[src/rtl/trace_capture_buffer.sv]
// Trace capture FIFO: records committed instructions once armed, stops POST_TRIG records after a masked trigger match.
// First-word-fall-through output (visible one cycle after the push edge); upstream has no backpressure, so a full FIFO drops records and counts them.
module trace_capture_buffer #(
    parameter int DEPTH     = 64,
    parameter int POST_TRIG = 4,
    parameter int OVF_W     = 16
) (
    input  logic                     clk,
    input  logic                     rst_n,
    input  logic                     arm,
    input  logic                     clear,
    input  logic [31:0]              trig_instr,
    input  logic [31:0]              trig_mask,
    input  logic                     trace_valid,
    input  logic [31:0]              trace_instr,
    input  logic [31:0]              trace_addr,
    output logic                     out_valid,
    input  logic                     out_ready,
    output logic [31:0]              out_instr,
    output logic [31:0]              out_addr,
    output logic [$clog2(DEPTH):0]   level,
    output logic [OVF_W-1:0]         overflow_count,
    output logic                     triggered,
    output logic                     done
);

    localparam int AW  = $clog2(DEPTH);
    localparam int PCW = (POST_TRIG < 2) ? 1 : $clog2(POST_TRIG + 1);
    localparam logic [AW:0] FULL_LVL = (AW + 1)'(DEPTH);

    localparam logic [1:0] S_IDLE  = 2'd0;
    localparam logic [1:0] S_ARMED = 2'd1;
    localparam logic [1:0] S_POST  = 2'd2;
    localparam logic [1:0] S_STOP  = 2'd3;

    logic [1:0]       r_state;
    logic [AW-1:0]    r_rd_ptr;
    logic [AW-1:0]    r_wr_ptr;
    logic [AW:0]      r_level;
    logic [OVF_W-1:0] r_ovf;
    logic [PCW-1:0]   r_post_cnt;
    logic             r_triggered;
    logic [63:0]      r_mem [DEPTH];

    logic w_capturing;
    logic w_offer;
    logic w_pop;
    logic w_push;
    logic w_drop;
    logic w_match;

    // clear wins over every other request in its cycle, so it masks offer and pop here.
    assign w_capturing = (r_state == S_ARMED) || (r_state == S_POST);
    assign w_offer     = trace_valid && w_capturing && !clear;
    assign w_pop       = (r_level != '0) && out_ready && !clear;
    assign w_push      = w_offer && ((r_level != FULL_LVL) || w_pop);
    assign w_drop      = w_offer && !w_push;
    assign w_match     = ((trace_instr ^ trig_instr) & trig_mask) == 32'd0;

    always_ff @(posedge clk) begin
        if (w_push) begin
            r_mem[r_wr_ptr] <= {trace_instr, trace_addr};
        end
    end

    always_ff @(posedge clk) begin
        if (!rst_n || clear) begin
            r_rd_ptr <= '0;
            r_wr_ptr <= '0;
            r_level  <= '0;
            r_ovf    <= '0;
        end else begin
            if (w_push) begin
                r_wr_ptr <= r_wr_ptr + AW'(1);
            end
            if (w_pop) begin
                r_rd_ptr <= r_rd_ptr + AW'(1);
            end
            if (w_push && !w_pop) begin
                r_level <= r_level + (AW + 1)'(1);
            end else if (w_pop && !w_push) begin
                r_level <= r_level - (AW + 1)'(1);
            end
            if (w_drop && (r_ovf != '1)) begin
                r_ovf <= r_ovf + OVF_W'(1);
            end
        end
    end

    // Dropped records still advance the trigger/post logic: w_offer, not w_push, drives it.
    always_ff @(posedge clk) begin
        if (!rst_n || clear) begin
            r_state     <= S_IDLE;
            r_post_cnt  <= '0;
            r_triggered <= 1'b0;
        end else begin
            case (r_state)
                S_IDLE: begin
                    if (arm) begin
                        r_state <= S_ARMED;
                    end
                end
                S_ARMED: begin
                    if (w_offer && w_match) begin
                        r_triggered <= 1'b1;
                        r_post_cnt  <= PCW'(POST_TRIG);
                        r_state     <= (POST_TRIG == 0) ? S_STOP : S_POST;
                    end
                end
                S_POST: begin
                    if (w_offer) begin
                        r_post_cnt <= r_post_cnt - PCW'(1);
                        if (r_post_cnt == PCW'(1)) begin
                            r_state <= S_STOP;
                        end
                    end
                end
                default: begin
                end
            endcase
        end
    end

    assign out_valid      = (r_level != '0);
    assign out_instr      = out_valid ? r_mem[r_rd_ptr][63:32] : 32'd0;
    assign out_addr       = out_valid ? r_mem[r_rd_ptr][31:0]  : 32'd0;
    assign level          = r_level;
    assign overflow_count = r_ovf;
    assign triggered      = r_triggered;
    assign done           = (r_state == S_STOP);

endmodule
[config.mk]
export PLATFORM = ihp-sg13g2
export DESIGN_NAME = trace_capture_buffer
export DESIGN_NICKNAME = d
export VERILOG_FILES = /design/src/rtl/trace_capture_buffer.sv
export SDC_FILE = /design/constraint.sdc
export NUM_CORES = 2
export LEC_CHECK = 0
export BUFFER_PORTS_ARGS = -buffer_cell sg13g2_buf_2
export CORE_UTILIZATION = 50
export CTS_CLUSTER_SIZE = 8
export DETAILED_ROUTE_END_ITERATION = 12
export PLACE_DENSITY_LB_ADDON = 0.2
export SLEW_MARGIN = 20
export SYNTH_ARGS = -nofsm -noshare
export SYNTH_HDL_FRONTEND = slang
export SYNTH_SLANG_ARGS = --single-unit
[constraint.sdc]
create_clock -name clk -period 1.85 [get_ports clk]
set_input_delay 0.185 -clock clk [delete_from_list [all_inputs] [get_ports clk]]
set_output_delay 0.185 -clock clk [all_outputs]
set_load 0.02 [all_outputs]
# After elaboration in Yosys (flattened, before gate mapping)
# Memories as Yosys holds them, arrays and structs flattened. A register that Yosys moved wholly into a read port is not among the register bits.
# Index checks and enable logic that the tools add are counted.
# word_totals
register_bits,41
output_inout_bits,90
wordCells,68
n_memories,1
mem_bits_rw,4096
# memory_table
name,words,width,rd,rd_ports_with_merged_regs,write_ports,line,rtl
r_mem,64,64,1,1,1,43,logic [63:0] r_mem [DEPTH];
# classes
n_addsub,6
bitwise,2
reduce_logical,26
muxes,16
eq_ne,10
# op_table
cell,n
$mux 32,2
$and 32x32->32,1
$logic_not 32->1,1
$xor 32x32->32,1
$add 16x1->16 const B,1
$ne 16x16->1 const B,1
$mux 7,2
$add 6x1->6 const B,2
$mux 6,2
$logic_and 1x1->1,10
$mux 2,4
$add 7x1->7 const B,1
$ne 7x7->1 const B,1
$reduce_bool 7->1,1
$sub 7x1->7 const B,1
$mux 3,2
$pmux 2 s3,1
$pmux 3 s2,1
$reduce_and 5->1,1
$eq 2x2->1 const B,2
$logic_not 1->1,4
$ne 2x1->1 const B,2
$ne 2x2->1 const B,2
$reduce_bool 2->1,2
other kinds (9),12

# Logic depth before layout (Yosys ltp)
# logic_depth
word_depth,9
ltp_mapped,14

# Worst setup path after synthesis
# OpenSTA, ideal clock, no wires.
# synth_path
path_type,reg2out
from,register (tool-made name)
to,output port out_addr[14]
setup_slack_ps,165
required_time_ps,1665
stages_incl_launch_ff,10
arrival_time_ps,1500
path_buffers,5
path_cell_list,dfrbpq_1 buf_2 buf_4 buf_4 buf_4 buf_2 mux4_1 mux4_1 a22oi_1 o21ai_1
# synth_rtl
item,line,rtl
to (decl),20,"output logic [31:0] out_addr,"

==> flow_metrics.env <==
export IMPL_placed_instance_area_sq_mm=0.409
export IMPL_yosysTopAreaCell="dfrbpq_1"
export IMPL_clk_path_buf_depth=5
export IMPL_cts_buffers_inserted=715
export IMPL_route_detailed_wl_per_inst_um=46.4
export IMPL_outcome="complete, but fails checks"
export IMPL_setup_tns_ns=-89.74
export IMPL_ir_worst_vdd_mv=19.4
export IMPL_grt_setup_unrepaired="yes"
export IMPL_final_setup_worst_slack_ns=-0.901
export IMPL_fanout_violations=5
export IMPL_classification_of_the_worst_slack_hold_path="in -> reg"
export IMPL_report_power_total_mw=214
export IMPL_synth_lib_cells_used_distinct=36
export IMPL_worst_hold_startpoint="trig_mask[7]"
export IMPL_dr_first_iter_drc_count=6853
export IMPL_synth_top_area_share_pct=57.4
export IMPL_place_worst_setup_slack_ns=-0.638
export IMPL_critical_path_top_delay_family="buffers and inverters"
export IMPL_whs_endpoint="r_post_cnt[2]$_SDFFE_PP0P_"
export IMPL_worst_slew_pin_transition_ns=0.558
export IMPL_overall_global_routing_resource_usage_pct=14.4
export IMPL_cp_slowest_cell="a221oi_1"
export IMPL_ys_seq_elements=4143
export IMPL_critical_path_class="reg -> out"
export IMPL_first_global_vias=126172
export IMPL_dieArea_sq_mm=0.767
export IMPL_synth_seq_area_share_pct=57.4
export IMPL_power_density_mw_per_mm2=473
export IMPL_critical_path_cell_chain="buf_16 -> buf_8 -> buf_16 -> buf_16 -> buf_16 -> buf_16 -> mux4_1 -> nor2_2 -> or3_1 -> a221oi_1 -> buf_2 -> a22oi_1 -> buf_4 -> nand2_2 -> buf_8"
export IMPL_finish_net_count=19257
export IMPL_nature_of_the_critical_path_startpoint="register"
export IMPL_top_post_synthesis_cells_by_area="dfrbpq_1, mux2_1, mux4_1"
export IMPL_place_detailed_hpwl_um=678000
export IMPL_leak_pwr_nw=19800
export IMPL_final_max_slew_violation_count=0
export IMPL_gpl_final_weighted_congestion=0.482
export IMPL_cp_data_arrival_time_ns=2.57
export IMPL_setup_viol=1305
export IMPL_tritoncts="built"
export IMPL_clock_latency_ns=0.57
export IMPL_ys_dominant_reg_cell="dfrbpq_1"
export IMPL_die_y_um=876
export IMPL_root_buffer="buf_16"
export IMPL_reg2reg_from="level[0]$_SDFFE_PP0P_"
export IMPL_postLayoutCoreUtil_pct=64.3
export IMPL_final_cell_mix="mux2_1, tiehi, dfrbpq_1"
export IMPL_cts_max_level=7
export IMPL_synth_yosys_warnings=1
export IMPL_timing_final_crit_share_pct=149
export IMPL_detailedRoute_firstPassIterationCount=6
export IMPL_crit_path_max_fanout=6
export IMPL_r2r_cells=18
export IMPL_synthesis_area_per_instance_sq_um=28.5
export IMPL_ant_nets=0
export IMPL_tap_cell_instance_count=0
export IMPL_end_kind="output port"
export IMPL_overflow=0
export IMPL_timing_slew_headroom_pct=77.7
export IMPL_critical_path_buf_inv_count=9
export IMPL_detailroute_via_count=119966
export IMPL_worst_endpoint_required_time_ns=1.66
export IMPL_drcViolationCount=0
export IMPL_place_inst=18139
export IMPL_core_area_sq_mm=0.705
export IMPL_max_cap_violations=0
export IMPL_grt_start_max_net_pins=17
export IMPL_worst_clock_skew_ns=0.0242
export IMPL_final_cell_area_sq_mm=0.453
export IMPL_achievable_frequency_mhz=363
export IMPL_grt_antenna_before_repair=22
export IMPL_clkSlewWorstSetupHoldPaths_ns=0.03
export IMPL_syn2layout_area_growth_pct=28.2
export IMPL_cp_most_frequent_cell="buf_16"
export IMPL_die_width_um=876
export IMPL_routed_wl_metal3_um=414000
export IMPL_route_layer_metal2_wl_um=446000
export IMPL_design_portCount=224
export IMPL_fill_cells=30403
export IMPL_fin_cells=19136
export IMPL_grt_pass1_wl_um=1210000
export IMPL_cts_sink_count=4143
export IMPL_post_synth_instance_area_sq_mm=0.354
export IMPL_rows=222
export IMPL_whs_path_depth=7
export IMPL_port_buffer_count=223
export IMPL_worst_path_largest_cell_delay_ns=0.30
export IMPL_synthCells=12404
export IMPL_layout_drive_gt1_share_pct=15.5
export IMPL_final_hold_worst_slack_ns=0.171
export IMPL_viasPerCell=6.27
export IMPL_period_minus_slack_ns=2.75
export IMPL_finalWirelength_um=887000
export IMPL_route_metal4_wl_um=25900
export IMPL_violations_in_the_final_reports="fanout limit, setup timing"
export IMPL_starting_utilization_of_the_core_area_pct=50.1
export IMPL_regToRegEndpoint="overflow_count[7]$_SDFFE_PP0P_"
export IMPL_timing_hold_violations_final=0
export IMPL_worst_r2r_setup_slack_ns=-0.19
export IMPL_layout_commonest_cell="mux2_1"
==> cells by family (layout without fill, tap and decap cells) <==
family | after synthesis | after routing | synth area share [%]
compound gates | 610 | 610 | 1.74
xor+xnor | 65 | 65 | 0.267
buf+inv | 1476 | 4058 | 5.39
flops | 4143 | 4143 | 57.4
mux | 5309 | 5309 | 33.2
other cells | 1 | 4151 | 0.00205
simple gates | 800 | 800 | 2.01
==> synthesized netlist by cell type (4+ instances only) <==
| library cell | instances |
|---|---|
| and3_1 | 12 |
| buf_4 | 200 |
| and2_1 | 78 |
| buf_1 | 622 |
| buf_16 | 5 |
| dfrbpq_1 | 4143 |
| a21o_1 | 12 |
| and4_1 | 6 |
| nand2_1 | 146 |
| nand2b_1 | 225 |
| nand3b_1 | 5 |
| nor3_1 | 32 |
| nand4_1 | 12 |
| or2_1 | 12 |
| o21ai_1 | 290 |
| buf_8 | 387 |
| nor2_2 | 34 |
| a221oi_1 | 66 |
| xor2_1 | 43 |
| nor2b_1 | 42 |
| nor2_1 | 119 |
| nand2_2 | 5 |
| mux2_1 | 4255 |
| mux4_1 | 1054 |
| nand3_1 | 39 |
| nor4_1 | 17 |
| a22oi_1 | 117 |
| a21oi_1 | 125 |
| xnor2_1 | 22 |
| nor4_2 | 4 |
| inv_1 | 25 |
| or3_1 | 5 |
| buf_2 | 237 |
| nor3_2 | 5 |
==> state kept, by name, indices dropped and copies added (netlist names), named ones only <==
signal,count
level,7
r_rd_ptr,6
r_mem,4096
r_post_cnt,3
r_state,2
r_wr_ptr,6
triggered,1
overflow_count,16
==> worst max path at each step <==
stage	slack, ns	depth (start not counted)	to
final	-0.90	15	out_instr[18]
after detailed placement	-0.64	14	out_addr[9]
after global placement	-0.63	12	out_instr[22]
after global routing	-1.27	14	out_addr[13]
after CTS	-1.14	14	out_addr[13]
after floorplan	0.17	9	out_addr[14]
==> power breakdown <==
part	internal, mW	switching (mW)
registers	122	0.318
logic	2.30	3.69
clock network	56.7	28.7
total	181	32.8
==> layout make-up <==
type | count | area (sq um) | area share (%)
Multi-Input combinational cell | 6784 | 132000 | 29.2
Sequential cell | 4143 | 203000 | 44.8
Antenna cell | 8 | 43.5 | 0.00960
Inverter | 25 | 161 | 0.0356
Timing Repair Buffer | 3311 | 55200 | 12.2
Clock inverter | 1 | 5.44 | 0.00120
Clock buffer | 721 | 32700 | 7.21
Tie cell | 4143 | 30100 | 6.63
==> what timing repair did <==
action | in CTS | in global routing
hold buffers | 74 | 5
setup buffers | 144 | 90
endpoints found under the setup margin | 3043 | 3999
resized for setup | 642 | 260
hold endpoints to repair | 1509 | 9
pin swaps | 173 | 132
==> worst register-to-register path: stages (launching register included) <==
cell and delay, ns:
dfrbpq_2 0.18, nor4_2 0.16, buf_1 0.12, buf_1 0.07
nand4_1 0.19, buf_1 0.12, buf_1 0.06, buf_1 0.06
buf_1 0.06, buf_1 0.06, buf_1 0.06, buf_1 0.07
buf_1 0.07, buf_2 0.08, or2_1 0.14, buf_4 0.12
nor4_2 0.13, xnor2_1 0.12, nor2_1 0.04
==> metal layers <==
metal   global-route usage (%)  vias up  part of all wire (%)
Metal1                       -    59484                     -
Metal2                    33.1    57988                    50
Metal3                    24.8     2460                    47
Metal4                   0.515       34                   2.9
Metal5                       0        -                 0.046
Power figures use the tool's default switching activity.
